==> src/rtl/perf_stats_uart_tx.sv <==
// Snapshots five core performance counters on request and streams them out as a
// 14-byte 8N1 UART frame: sync byte, little-endian counters, then an XOR checksum.
module perf_stats_uart_tx #(
  parameter int unsigned CLKS_PER_BIT = 651
) (
  input  logic        clk,
  input  logic        rst,
  input  logic        start,
  input  logic [27:0] clk_cycles,
  input  logic [12:0] retired_instructions,
  input  logic [12:0] predictions_made,
  input  logic [12:0] correct_predictions,
  input  logic [12:0] invalid_clk_cycles,
  output logic        tx,
  output logic        busy,
  output logic        done
);

  typedef enum logic [1:0] {
    IDLE      = 2'd0,
    START_BIT = 2'd1,
    DATA_BITS = 2'd2,
    STOP_BIT  = 2'd3
  } state_t;

  localparam logic [15:0] BaudLast = 16'(CLKS_PER_BIT - 1);
  localparam logic [3:0]  LastByte = 4'd13;

  state_t      state_q;
  logic [15:0] baud_q;
  logic [2:0]  bit_q;
  logic [3:0]  byte_q;
  logic [27:0] cyc_q;
  logic [12:0] ret_q;
  logic [12:0] pred_q;
  logic [12:0] cor_q;
  logic [12:0] inv_q;
  logic        tx_q;
  logic        busy_q;
  logic        done_q;

  logic [95:0]  payload_d;
  logic [111:0] frame_d;
  logic [7:0]   cur_byte_d;
  logic [2:0]   next_bit_d;
  logic         bit_end_d;

  function automatic logic [7:0] xor_fold(input logic [95:0] p);
    logic [7:0] acc;
    acc = 8'h00;
    for (int i = 0; i < 12; i++) begin
      acc = acc ^ p[i*8 +: 8];
    end
    return acc;
  endfunction

  // Frame image built from the snapshot; byte 0 sits in the low bits.
  always_comb begin
    payload_d  = {3'b000, inv_q, 3'b000, cor_q, 3'b000, pred_q, 3'b000, ret_q, 4'h0, cyc_q};
    frame_d    = {xor_fold(payload_d), payload_d, 8'hA5};
    cur_byte_d = frame_d[{byte_q, 3'b000} +: 8];
    next_bit_d = bit_q + 3'd1;
    bit_end_d  = (baud_q == BaudLast);
  end

  // Serializer FSM; every output is a register so start never reaches a pin combinationally.
  always_ff @(posedge clk or posedge rst) begin
    if (rst) begin
      state_q <= IDLE;
      baud_q  <= 16'd0;
      bit_q   <= 3'd0;
      byte_q  <= 4'd0;
      cyc_q   <= 28'd0;
      ret_q   <= 13'd0;
      pred_q  <= 13'd0;
      cor_q   <= 13'd0;
      inv_q   <= 13'd0;
      tx_q    <= 1'b1;
      busy_q  <= 1'b0;
      done_q  <= 1'b0;
    end else begin
      done_q <= 1'b0;
      case (state_q)
        IDLE: begin
          baud_q <= 16'd0;
          bit_q  <= 3'd0;
          byte_q <= 4'd0;
          if (start) begin
            cyc_q   <= clk_cycles;
            ret_q   <= retired_instructions;
            pred_q  <= predictions_made;
            cor_q   <= correct_predictions;
            inv_q   <= invalid_clk_cycles;
            state_q <= START_BIT;
            tx_q    <= 1'b0;
            busy_q  <= 1'b1;
          end else begin
            tx_q   <= 1'b1;
            busy_q <= 1'b0;
          end
        end
        START_BIT: begin
          if (bit_end_d) begin
            baud_q  <= 16'd0;
            bit_q   <= 3'd0;
            tx_q    <= cur_byte_d[0];
            state_q <= DATA_BITS;
          end else begin
            baud_q <= baud_q + 16'd1;
          end
        end
        DATA_BITS: begin
          if (bit_end_d) begin
            baud_q <= 16'd0;
            if (bit_q == 3'd7) begin
              tx_q    <= 1'b1;
              state_q <= STOP_BIT;
            end else begin
              bit_q <= next_bit_d;
              tx_q  <= cur_byte_d[next_bit_d];
            end
          end else begin
            baud_q <= baud_q + 16'd1;
          end
        end
        STOP_BIT: begin
          if (bit_end_d) begin
            baud_q <= 16'd0;
            if (byte_q < LastByte) begin
              byte_q  <= byte_q + 4'd1;
              tx_q    <= 1'b0;
              state_q <= START_BIT;
            end else begin
              byte_q  <= 4'd0;
              tx_q    <= 1'b1;
              busy_q  <= 1'b0;
              done_q  <= 1'b1;
              state_q <= IDLE;
            end
          end else begin
            baud_q <= baud_q + 16'd1;
          end
        end
        default: begin
          state_q <= IDLE;
          tx_q    <= 1'b1;
          busy_q  <= 1'b0;
        end
      endcase
    end
  end

  assign tx   = tx_q;
  assign busy = busy_q;
  assign done = done_q;

endmodule

==> config.mk <==
export PLATFORM = ihp-sg13g2
export DESIGN_NAME = perf_stats_uart_tx
export DESIGN_NICKNAME = d
export VERILOG_FILES = /design/src/rtl/perf_stats_uart_tx.sv
export SDC_FILE = /design/constraint.sdc
export NUM_CORES = 1
export LEC_CHECK = 0
export BUFFER_PORTS_ARGS = -buffer_cell sg13g2_buf_2
export CAP_MARGIN = 20
export CORE_MARGIN = 24
export CORE_UTILIZATION = 60
export DETAILED_ROUTE_END_ITERATION = 7
export PLACE_DENSITY_LB_ADDON = 0.05
export SYNTH_ARGS = -nofsm -noshare
export SYNTH_HDL_FRONTEND = slang
export SYNTH_SLANG_ARGS = --single-unit
==> constraint.sdc <==
create_clock -name clk -period 3.7 [get_ports clk]
set_input_delay 0.37 -clock clk [delete_from_list [all_inputs] [get_ports clk]]
set_output_delay 0.37 -clock clk [all_outputs]
set_load 0.005 [all_outputs]
# Yosys cells after proc, flatten, opt, wreduce, memory -nomap -nowiden
# Index checks and enable logic that the tools add are counted.
# Widths: inputs -> output; s select.
[word_totals]
out_inout_bits = 3
elab_cells = 82
in_bits = 83
ff_bits = 108
[op_classes]
shift = 1
n_lt_le_gt_ge = 2
eq_ne = 12
n_bitwise = 11
n_mux = 31
add_sub_neg = 3
reduce_logical = 10
[op_table]
columns = ["cell", "n"]
rows = [
  ["$shiftx 112x8->8", 1],
  ["$xor 8x8->8", 6],
  ["$pmux 16 s2", 1],
  ["$xor 8x5->8", 4],
  ["$add 16x1->16 const B", 1],
  ["$eq 16x10->1 const B", 1],
  ["$mux 16", 1],
  ["$ne 2x2->1 const B", 7],
  ["$mux 1", 13],
  ["$mux 2", 5],
  ["$mux 3", 3],
  ["$pmux 3 s3", 1],
  ["$mux 4", 2],
  ["$pmux 2 s4", 1],
  ["$pmux 4 s2", 1],
  ["$xor 8x4->8", 1],
  ["$reduce_and 3->1", 2],
  ["$reduce_and 5->1", 1],
  ["$add 4x1->4 const B", 1],
  ["$eq 2x2->1 const B", 2],
  ["$lt 3x4->1 const B", 1],
  ["$lt 4x4->1 const B", 1],
  ["$pmux 1 s4", 1],
  ["$reduce_and 2->1", 2],
  ["other kinds (10)", 10],
]

# Longest topological paths before layout
# Gate-level depths: netlist of run 1.
[logic_depth]
depth_word = 17
depth_mapped = 10
depth_no_buf = 8

# Worst setup path after synthesis of run 1
# Ideal clock, no wire load.
[synth_path]
path_kind = "register to register"
startpoint = "register baud_q[2]"
endpoint = "register baud_q[14]"
n_path_buf = 2
setup_time_ns = 0.120
period_less_slack_ns = 1.465
t_arrival_ns = 1.344
required_ns = 3.580
setup_slack_ns = 2.235
stages_incl_launch_ff = 11
cell_sequence = "dfrbpq_1 -> and4_2 -> and3_1 -> buf_2 -> and4_1 -> buf_2 -> and4_2 -> and2_2 -> nand2_2 -> xor2_1 -> nor2_2"
[synth_between]
elab_chain_len = 3
word_cells_on_any_way = 4
classes_between = "add/sub: 1; eq/ne: 1; mux: 2"
[synth_rtl]
columns = ["item", "line", "text"]
rows = [
  ["from (decl)", "30", "logic [15:0] baud_q;"],
  ["from (signal assigned)", "109", "baud_q <= baud_q + 16'd1;"],
  ["from (signal assigned)", "123", "baud_q <= baud_q + 16'd1;"],
  ["from (signal assigned)", "141", "baud_q <= baud_q + 16'd1;"],
  ["$add 16x1->16 / $eq 16x10->1 (equally long branches)", "-", ""],
  ["$mux 16 *", "103, 113, 127", ""],
  ["$pmux 16 s2 *", "83", "case (state_q)"],
]
# Every way passes the cells marked *; elsewhere a longest branch is shown, timed or not.
# A chain may end at the register's enable or synchronous reset.

# Final worst setup path of run 1
[layout_path]
startpoint = "register byte_q[1]"
endpoint = "register tx_q, in the netlist tx"
[layout_between]
elab_chain_len = 6
word_cells_on_any_way = 10
classes_between = "order compare: 1; shift: 1; mux: 8"
[layout_rtl]
columns = ["item", "line", "text"]
rows = [
  ["from (decl)", "32", "logic [3:0] byte_q;"],
  ["from (signal assigned)", "130", "byte_q <= byte_q + 4'd1;"],
  ["$shiftx 112x8->8", "61", "cur_byte_d = frame_d[{byte_q, 3'b000} +: 8];"],
  ["$bmux 1 s3", "120", "tx_q <= cur_byte_d[next_bit_d];"],
  ["$mux 1 (implied by the code)", "120", ""],
  ["$mux 1", "115", "if (bit_q == 3'd7) begin"],
  ["$mux 1", "113", "if (bit_end_d) begin"],
  ["$pmux 1 s4 *", "83", ""],
  ["to (signal assigned)", "106", "tx_q <= cur_byte_d[0];"],
  ["to (signal assigned)", "120", ""],
  ["to (decl)", "38", "logic tx_q;"],
]
# Every way passes the cells marked *; elsewhere a longest branch is shown, timed or not. The select of a mux whose other input is x is not followed.

==> flow_metrics.env, run 1 <==
export IMPL_status="complete, but fails checks"
export IMPL_violations="fanout limit"
export IMPL_grt_ovfl_total=0
export IMPL_place_ws_ps=1870
export IMPL_clock_latency_ps=340
export IMPL_grt_first_pass_wirelength_um=30100
export IMPL_path_max_fanout=8
export IMPL_post_cts_resize_count=0
export IMPL_ff2ff_path_depth=10
export IMPL_core_region_area_um2=17100
export IMPL_crit_path_start_kind="register"
export IMPL_gp_congestion=0.514
export IMPL_combPwrFrac_pct=2.1
export IMPL_vias_per_cell=6.37
export IMPL_synth_fp_nets=616
export IMPL_worst_hold_path_num_cells=2
export IMPL_grt_max_degree=17
export IMPL_drv_fanout=1
export IMPL_synthCells=533
export IMPL_post_cts_setup_buffers=0
export IMPL_clockBufferDepth=2
export IMPL_reg2reg_slack_ps=1830
export IMPL_clock_fmax_mhz=536
export IMPL_antenna_cells=0
export IMPL_hp_class="in2reg"
export IMPL_start_util_pct=62.3
export IMPL_grt_pass1_vias=4498
export IMPL_drive_gt1_share_pct=16.5
export IMPL_switching_share_pct=13.5
export IMPL_finalHoldViolations=0
export IMPL_numClockSinks=108
export IMPL_synthDistinctLibCells=29
export IMPL_areaGrowthSynthToFinish_pct=12.1
export IMPL_drt_iter0_drc=273
export IMPL_ys_top_cells_by_area="dfrbpq_1, mux2_1, xnor2_1"
export IMPL_p_leak_nw=393
export IMPL_required_ps=3920
export IMPL_tns_ps=0
export IMPL_min_to="pred_q[9]"
export IMPL_power_frac_seq_pct=70.6
export IMPL_p_int_mw=1.92
export IMPL_ys_ff_latch=108
export IMPL_crit_arrival_ps=2090
export IMPL_yosys_area_top_type="dfrbpq_1"
export IMPL_max_vdd_ir_drop_mv=2.41
export IMPL_dieArea_um2=32800
export IMPL_period_needed_ps=1870
export IMPL_synth_top_area_share_pct=49.7
export IMPL_cts_max_level=4
export IMPL_cp_end_kind="register"
export IMPL_grt_total_usage_pct=7.85
export IMPL_layout_worst_path_cycle_share_pct=50.5
export IMPL_postCtsHoldBufs=0
export IMPL_synthFlopType="dfrbpq_1"
export IMPL_critical_path_class="reg2reg"
export IMPL_numCtsBuffers=17
export IMPL_r2r_end="tx"
export IMPL_ant_nets=0
export IMPL_netSwitchingPower_mw=0.299
export IMPL_cts_tree="built"
export IMPL_skew_ps=10.8
export IMPL_worstHoldStart="predictions_made[9]"
export IMPL_ioPinCount=86
export IMPL_clkSlewWorstSetupHoldPaths_ps=40
export IMPL_fin_nets=736
export IMPL_antenna_found_initial=0
export IMPL_fp_dieW_um=181
export IMPL_layout_setup_ws_ps=1830
export IMPL_via_count=4172
export IMPL_cap_violations=0
export IMPL_yosysWarnings=1
export IMPL_wl_per_cell_um=28.8
export IMPL_die_y_um=181
export IMPL_drt_first_pass_iters=4
export IMPL_ys_seq_area_share_pct=49.7
export IMPL_final_cell_mix="dfrbpq_1, mux2_1, buf_2, xnor2_1, buf_1"
export IMPL_wl_um=18900
export IMPL_final_common_cell="dfrbpq_1"
export IMPL_tightestPinTransition_ps=355
export IMPL_drv_slew=0
export IMPL_io_buffers=85
export IMPL_cts_root_buffer="buf_4"
export IMPL_place_hpwl_um=15000
export IMPL_drcViolationCount=0
export IMPL_taps=0
export IMPL_fill_cells=776
export IMPL_relSlewSlack_pct=85.8
export IMPL_row_count=34
export IMPL_rsz0062_at_grt="no"
export IMPL_finalSetupViolations=0
export IMPL_syn_cell_area_um2=10700
export IMPL_syn_avg_cell_area_um2=20.0
export IMPL_power_density_nw_per_um2=186
export IMPL_worstReg2RegStart="byte_q[1]"
export IMPL_p_clk_share_pct=27.3
-- kinds of logic after synthesis --
family	count (synthesis)	share of synthesized area, %
AOI/OAI and AO/OA	67	6.49
xor gates and xnor gates	83	11.3
buffers and inverters	50	3.20
DFF	108	49.7
muxes	104	19.4
and+or+nand+nor	121	9.91
-- metal layers --
layer   wire length [µm]  share of wire [%]  vias to the layer above  track usage [%]
Metal1                 -                  -                     2187                -
Metal2              9750                 52                     1888             19.1
Metal3              8610                 46                       95             12.9
Metal4               506                2.7                        2            0.162
Metal5                 6              0.032                        -                0
-- through the flow --
stage          instance area [µm²]  hold WS [ps]  instances  util, %  total power, mW
6_report                     11900           216        655     69.9             2.22
5_1_grt                      11900           166        655     69.9             2.27
4_1_cts                      11900           202        655     69.9             2.23
3_5_place_dp                 11500           312        634     67.4             1.63
3_3_place_gp                 11500           300        634     67.4             1.63
2_1_floorplan                10700           278        533        -             1.60
-- worst max-delay path by stage --
stage                   start   endpoint  slack, ps  cells after the start
floorplan                 rst  baud_q[0]       1270                      1
global placement    byte_q[1]         tx       1920                     10
detailed placement  byte_q[1]         tx       1870                     10
CTS                 byte_q[1]         tx       1860                     10
global route        byte_q[1]         tx       1770                     10
finish              byte_q[1]         tx       1830                     10
-- cells in the mapped netlist, types with 10 or more instances --
master,count
dfrbpq_1,108
mux2_1,95
xnor2_1,70
nor2_1,34
o21ai_1,26
buf_1,22
a21oi_1,21
nand2_1,21
inv_1,20
nand3_1,14
xor2_1,13
a221oi_1,10
nor3_1,10
-- sequential cells by signal (all words and copies together) (netlist names), 3 cells and up --
signal,flops
pred_q,13
ret_q,13
inv_q,13
baud_q,16
cor_q,13
byte_q,4
cyc_q,28
bit_q,3
-- power by group through the flow --
| stage | clock, mW | combinational [mW] | sequential [mW] |
|---|---|---|---|
| final | 0.606 | 0.0470 | 1.57 |
| after global routing | 0.659 | 0.0515 | 1.56 |
| after CTS | 0.620 | 0.0475 | 1.57 |
| after detailed placement | 0 | 0.0474 | 1.58 |
| after global placement | 0 | 0.0467 | 1.58 |
| after floorplan | 0 | 0.0110 | 1.59 |
-- layout make-up --
cell class	count	area [µm²]	area share, %
sequential	108	5290	44.3
multi-input combinational	375	5020	42.0
timing repair buffer	131	1100	9.26
clock buffer	17	392	3.28
inverter	20	109	0.912
clock inverter	4	21.8	0.182
-- worst max-delay path, cell delays in order, from the launching register on --
cell and delay, ps:
dfrbpq_1 250, buf_1 200, buf_1 270, buf_1 300
or2_1 160, and3_1 180, nand2_1 90, a21o_1 130
nand3_1 50, a21o_1 80, a22oi_1 50
No activity file was read; power rests on OpenSTA's default activity.
==> run 2, diff against run 1 <==
--- a/config.mk
+++ b/config.mk
@@ -8,7 +8,7 @@
 export BUFFER_PORTS_ARGS = -buffer_cell sg13g2_buf_2
 export CAP_MARGIN = 20
 export CORE_MARGIN = 24
-export CORE_UTILIZATION = 60
+export CORE_UTILIZATION = 58
 export DETAILED_ROUTE_END_ITERATION = 7
 export PLACE_DENSITY_LB_ADDON = 0.05
 export SYNTH_ARGS = -nofsm -noshare
==> constraint.sdc (replaced) <==
create_clock -name clk -period 1.8 [get_ports clk]
set_input_delay 0.18 -clock clk [delete_from_list [all_inputs] [get_ports clk]]
set_output_delay 0.18 -clock clk [all_outputs]
set_load 0.005 [all_outputs]
==> run 2 against run 1 <==
- the run still ends with fanout limit unresolved
- largest cell class unchanged
- cell area up 6.9%
- combinational power grew to 3.3 times the previous value
- critical endpoint is now baud_q[14]
- setup slack lost 1500 ps
- cell count grew 8.9%
- clock power increased by 100%
==> flow_metrics.env, run 2 (synthesis results as in run 1) <==
export IMPL_path_max_fanout=5
export IMPL_crit_slowest_cell="dfrbpq_1"
export IMPL_grt_ovfl_total=0
export IMPL_critPathMaxStageDelay_ps=230
export IMPL_place_ws_ps=300
export IMPL_worst_path_most_repeated_cell="and4_2"
export IMPL_gp_congestion=0.502
export IMPL_layout_worst_path_cycle_share_pct=84.1
export IMPL_grt_first_pass_wirelength_um=30000
export IMPL_io_buffers=85
export IMPL_core_region_area_um2=17900
export IMPL_taps=0
export IMPL_fin_nets=794
export IMPL_wl_per_cell_um=27.0
export IMPL_antenna_cells=0
export IMPL_fill_cells=785
export IMPL_layout_setup_ws_ps=286
export IMPL_final_cell_mix="dfrbpq_1, mux2_1, buf_2, xnor2_1, buf_1"
export IMPL_ioPinCount=86
export IMPL_violations="fanout limit"
export IMPL_final_common_cell="dfrbpq_1"
export IMPL_via_count=4304
export IMPL_cts_max_level=4
export IMPL_fin_util_pct=71.3
export IMPL_largest_register_ffs=28
export IMPL_cts_root_buffer="buf_4"
export IMPL_critical_path_class="reg2reg"
export IMPL_drv_slew=0
export IMPL_crit_path_start_kind="register"
export IMPL_start_util_pct=59.5
export IMPL_cp_end_kind="register"
export IMPL_clock_latency_ps=340
export IMPL_regMostFlops="cyc_q"
export IMPL_drt_iter0_drc=223
export IMPL_drv_fanout=1
export IMPL_row_count=35
export IMPL_fp_dieW_um=184
export IMPL_place_hpwl_um=15300
export IMPL_wl_um=19200
export IMPL_max_vdd_ir_drop_mv=5.02
export IMPL_dieArea_um2=33700
export IMPL_clockBufferDepth=2
export IMPL_crit_chain="and4_2, and3_1, and4_1, and4_2, and2_2, nand2_2, xor2_1, nor2_2"
export IMPL_clkSlewWorstSetupHoldPaths_ps=40
export IMPL_drcViolationCount=0
export IMPL_tns_ps=0
export IMPL_drive_gt1_share_pct=16.4
export IMPL_rsz0062_at_grt="no"
export IMPL_areaGrowthSynthToFinish_pct=19.8
export IMPL_power_density_nw_per_um2=362
export IMPL_crit_arrival_ps=1730
export IMPL_relSlewSlack_pct=89.7
export IMPL_cts_tree="built"
export IMPL_post_cts_setup_buffers=0
export IMPL_numClockSinks=108
export IMPL_antenna_found_initial=0
export IMPL_numCtsBuffers=17
export IMPL_finalSetupViolations=0
export IMPL_required_ps=2020
export IMPL_grt_pass1_vias=4496
export IMPL_cap_violations=0
export IMPL_period_needed_ps=1510
export IMPL_grt_max_degree=17
export IMPL_postCtsHoldBufs=0
export IMPL_die_y_um=184
export IMPL_grt_total_usage_pct=7.73
export IMPL_tightestPinTransition_ps=259
export IMPL_hp_class="in2reg"
export IMPL_post_cts_resize_count=0
export IMPL_skew_ps=11.7
export IMPL_drt_first_pass_iters=4
export IMPL_reg_largest_list="cyc_q x28, baud_q x16"
export IMPL_p_leak_nw=409
export IMPL_status="complete, but fails checks"
export IMPL_clock_fmax_mhz=660
export IMPL_ant_nets=0
export IMPL_vias_per_cell=6.04
export IMPL_finalHoldViolations=0
run 2: metrics by stage:
stage / instances / instance area (µm²) / power [mW] / hold WS [ps]
finish: 713 / 12800 / 4.61 / 29.6
global placement: 651 / 11700 / 3.35 / 293
floorplan: 533 / 10700 / 3.28 / 278
CTS: 672 / 12100 / 4.59 / 11.1
global route: 713 / 12800 / 4.73 / 0.102
detailed placement: 651 / 11700 / 3.36 / 306
run 2: path summary, 6_finish.rpt:
| path | start | to | slack (ps) | cells past startpoint |
|---|---|---|---|---|
| max reg2reg | baud_q[0] | baud_q[14] | 290 | 8 |
| min in group asynchronous | rst | inv_q[2] | 240 | 3 |
| max | baud_q[0] | baud_q[14] | 290 | 8 |
| max in group asynchronous | rst | baud_q[10] | 1160 | 5 |
| min reg2reg | busy | busy | 320 | 2 |
| min | retired_instructions[9] | ret_q[9] | 30 | 2 |
run 2: power by group:
group	total, mW	switching (mW)	internal [mW]
Clock	1.24	0.561	0.678
Sequential	3.22	0	3.22
Combinational	0.155	0.0549	0.0995
Total	4.61	0.616	4.00
run 2: routing by layer:
layer | routed length, µm | vias to the layer above | track usage (%)
Metal5 | 0 | - | 0
Metal4 | 422 | 0 | 0.0400
Metal3 | 8270 | 74 | 12.4
Metal1 | - | 2307 | -
Metal2 | 10600 | 1923 | 19.2
run 2: critical path: cells and delay by family (launching register included):
family / cells / cell delay [ps]
xor gates and xnor gates: 1 / 110
DFF: 1 / 230
and+or+nand+nor: 7 / 1050
run 2: final cells by class:
cell class	instances	area [µm²]	area share, %
clock buffer	17	392	3.07
clock inverter	4	21.8	0.171
inverter	20	111	0.867
multi-input combinational	375	5020	39.3
sequential	108	5290	41.5
timing repair buffer	189	1930	15.1
==> run 3, diff against run 2 <==
--- a/config.mk
+++ b/config.mk
@@ -5,6 +5,7 @@
 export SDC_FILE = /design/constraint.sdc
 export NUM_CORES = 1
 export LEC_CHECK = 0
+export ABC_AREA = 1
 export BUFFER_PORTS_ARGS = -buffer_cell sg13g2_buf_2
 export CAP_MARGIN = 20
 export CORE_MARGIN = 24
==> constraint.sdc (replaced) <==
create_clock -name clk -period 1.4 [get_ports clk]
set_input_delay 0.14 -clock clk [delete_from_list [all_inputs] [get_ports clk]]
set_output_delay 0.14 -clock clk [all_outputs]
set_load 0.005 [all_outputs]
==> run 3 against run 2 <==
- worst hold slack gained 42 ps
- total power rose to 3.0 times the previous value
- clock power rose by 30%
- highest routed layer is now Metal5
- the flow finishes with violations (fanout limit, setup timing)
- fmax is 5.9% higher
==> flow_metrics.env, run 3 <==
export IMPL_max_vdd_ir_drop_mv=19.1
export IMPL_skew_ps=7.84
export IMPL_synthCells=657
export IMPL_final_common_cell="buf_2"
export IMPL_grt_ovfl_total=0
export IMPL_drv_fanout=1
export IMPL_clock_fmax_mhz=699
export IMPL_layout_setup_ws_ps=-30.4
export IMPL_rsz0062_at_grt="yes"
export IMPL_antenna_found_initial=0
export IMPL_critPathMaxStageDelay_ps=200
export IMPL_drcViolationCount=0
export IMPL_numCtsBuffers=17
export IMPL_multi_input_area_um2=4910
export IMPL_netlist_top_cells_count="dfrbpq_1, nand2_1, inv_1, mux2_1, nor2_1"
export IMPL_synthSimpleGateAreaFrac_pct=19.4
export IMPL_die_y_um=184
export IMPL_synthFlopType="dfrbpq_1"
export IMPL_syn_cell_area_um2=10700
export IMPL_numClockSinks=108
export IMPL_wl_um=22400
export IMPL_cts_root_buffer="buf_4"
export IMPL_cap_violations=0
export IMPL_synthMuxAreaShare_pct=10.2
export IMPL_antenna_cells=0
export IMPL_clock_latency_ps=340
export IMPL_synth_top_area_share_pct=49.4
export IMPL_crit_chain="nand2_2, inv_4, nand2_2, inv_4, nand2_2, nor2b_2, nand2_2, nor2_2, nand2_2, nor2b_2, nand2_2, nor2b_2, nand2_2, nor2b_2, buf_1, buf_2, nor2_2, nor3_1"
export IMPL_ys_top_cells_by_area="dfrbpq_1, mux2_1, nand2_1"
export IMPL_layout_worst_path_cycle_share_pct=102
export IMPL_period_needed_ps=1430
export IMPL_p_leak_nw=374
export IMPL_wl_per_cell_um=24.9
export IMPL_hp_class="in2async"
export IMPL_critPathTopFamily="simple AND/OR/NAND/NOR gates"
export IMPL_ant_nets=0
export IMPL_yosysMostFrequentCell="dfrbpq_1"
export IMPL_relSlewSlack_pct=89.1
export IMPL_cp_end_kind="register"
export IMPL_areaGrowthSynthToFinish_pct=28.9
export IMPL_required_ps=1610
export IMPL_clockBufferDepth=2
export IMPL_crit_slowest_cell="dfrbpq_2"
export IMPL_grt_pass1_vias=5437
export IMPL_dieArea_um2=33800
export IMPL_grt_total_usage_pct=9.06
export IMPL_core_region_area_um2=18000
export IMPL_worstReg2RegStart="baud_q[1]"
export IMPL_drt_iter0_drc=260
export IMPL_final_cell_mix="buf_2, nand2_1, dfrbpq_1, dlygate4sd3_1, inv_1"
export IMPL_finalSetupViolations=4
export IMPL_io_buffers=85
export IMPL_fin_nets=980
export IMPL_tightestPinTransition_ps=274
export IMPL_cp_startpoint="baud_q[1]"
export IMPL_drv_slew=0
export IMPL_synthDistinctLibCells=28
export IMPL_row_count=35
export IMPL_ioPinCount=86
export IMPL_synth_fp_nets=740
export IMPL_via_count=5222
export IMPL_cts_max_level=4
export IMPL_totalPowerFinal_mw=13.7
export IMPL_final_seq_area_um2=5330
export IMPL_crit_buf_inv=4
export IMPL_power_density_nw_per_um2=992
export IMPL_place_hpwl_um=16500
export IMPL_clkSlewWorstSetupHoldPaths_ps=40
export IMPL_path_max_fanout=3
export IMPL_critical_path_class="reg2reg"
export IMPL_reg_largest_list="cyc_q x28, baud_q x16"
export IMPL_start_util_pct=59.6
export IMPL_syn_avg_cell_area_um2=16.3
export IMPL_violations="fanout limit, setup timing"
export IMPL_ys_ff_latch=108
export IMPL_drive_gt1_share_pct=21.8
export IMPL_hold_ws_ps=71.8
export IMPL_crit_arrival_ps=1640
export IMPL_largest_register_ffs=28
export IMPL_status="complete, but fails checks"
export IMPL_fp_dieW_um=184
export IMPL_yosys_area_top_type="dfrbpq_1"
export IMPL_regMostFlops="cyc_q"
export IMPL_grt_max_degree=17
export IMPL_drt_first_pass_iters=4
export IMPL_worst_path_most_repeated_cell="nand2_2"
export IMPL_ys_seq_area_share_pct=49.4
export IMPL_yosysWarnings=1
export IMPL_finalHoldViolations=0
export IMPL_fill_cells=720
export IMPL_gp_congestion=0.501
export IMPL_synth_comb_area_leader="simple AND/OR/NAND/NOR gates"
export IMPL_vias_per_cell=5.81
export IMPL_synthXorXnorAreaFrac_pct=7.18
export IMPL_crit_path_start_kind="register"
export IMPL_cts_tree="built"
export IMPL_grt_first_pass_wirelength_um=35400
export IMPL_synth_compound_area_share_pct=8.50
export IMPL_taps=0
-- run 3: cell count changes after synthesis, sizes merged, moves of 7 or more --
cell   previous run  this run
nor2             36        56
mux4              9         0
or2               7         0
nand3            14        35
nand2            22       105
mux2             95        60
o21ai            26        14
nor3             10        22
xnor2            70        37
inv              20        63
a21oi            21        53
a22oi             4        20
-- run 3: area by class of cell --
type / count / share of cell area, %
Clock buffer: 17 / 2.84
Clock inverter: 4 / 0.158
Inverter: 63 / 2.62
Multi-Input combinational cell: 457 / 35.6
Sequential cell: 108 / 38.6
Timing Repair Buffer: 250 / 20.2
-- run 3: final timing paths --
path | end | slack, ps | cells past startpoint
min | cor_q[0] | 70 | 2
min in group clk | tx | 180 | 6
max reg2reg | baud_q[13] | -30 | 18
max in group asynchronous | pred_q[12] | 900 | 5
max | baud_q[13] | -30 | 18
min reg2reg | baud_q[0] | 280 | 1
-- run 3: where the power goes --
part	internal, mW	total (mW)	switching [mW]
Combinational	2.62	5.22	2.60
Clock	0.872	1.61	0.742
Sequential	6.01	6.87	0.864
Total	9.50	13.7	4.21
-- run 3: what timing repair did --
action,in CTS,in global routing
endpoints found under the hold margin,80,0
pin swaps,0,8
hold buffers,80,0
resized for setup,2,52
setup buffers,1,11
setup endpoints to repair,1,6
-- run 3: logic make-up after synthesis --
kind of cell | after synthesis
compound gates | 93
xor+xnor | 53
buf+inv | 92
flops | 108
mux | 60
simple gates | 251
-- run 3: metrics by stage --
step	utilization (%)	setup TNS [ps]	setup WS, ps	std cells	area [µm²]
CTS	75.6	0	3.36	888	13600
global placement	66.0	0	44.9	786	11900
detailed placement	66.0	-24.8	-24.8	786	11900
global route	76.8	-456	-110	899	13800
floorplan	-	0	23.3	657	10700
finish	76.8	-75.9	-30.4	899	13800
-- run 3: metal layers --
layer	up-vias	global-route usage (%)	wire, µm
Metal1	2746	-	-
Metal2	2346	23.6	12300
Metal3	128	13.6	9310
Metal4	2	0.133	726
Metal5	-	0	32
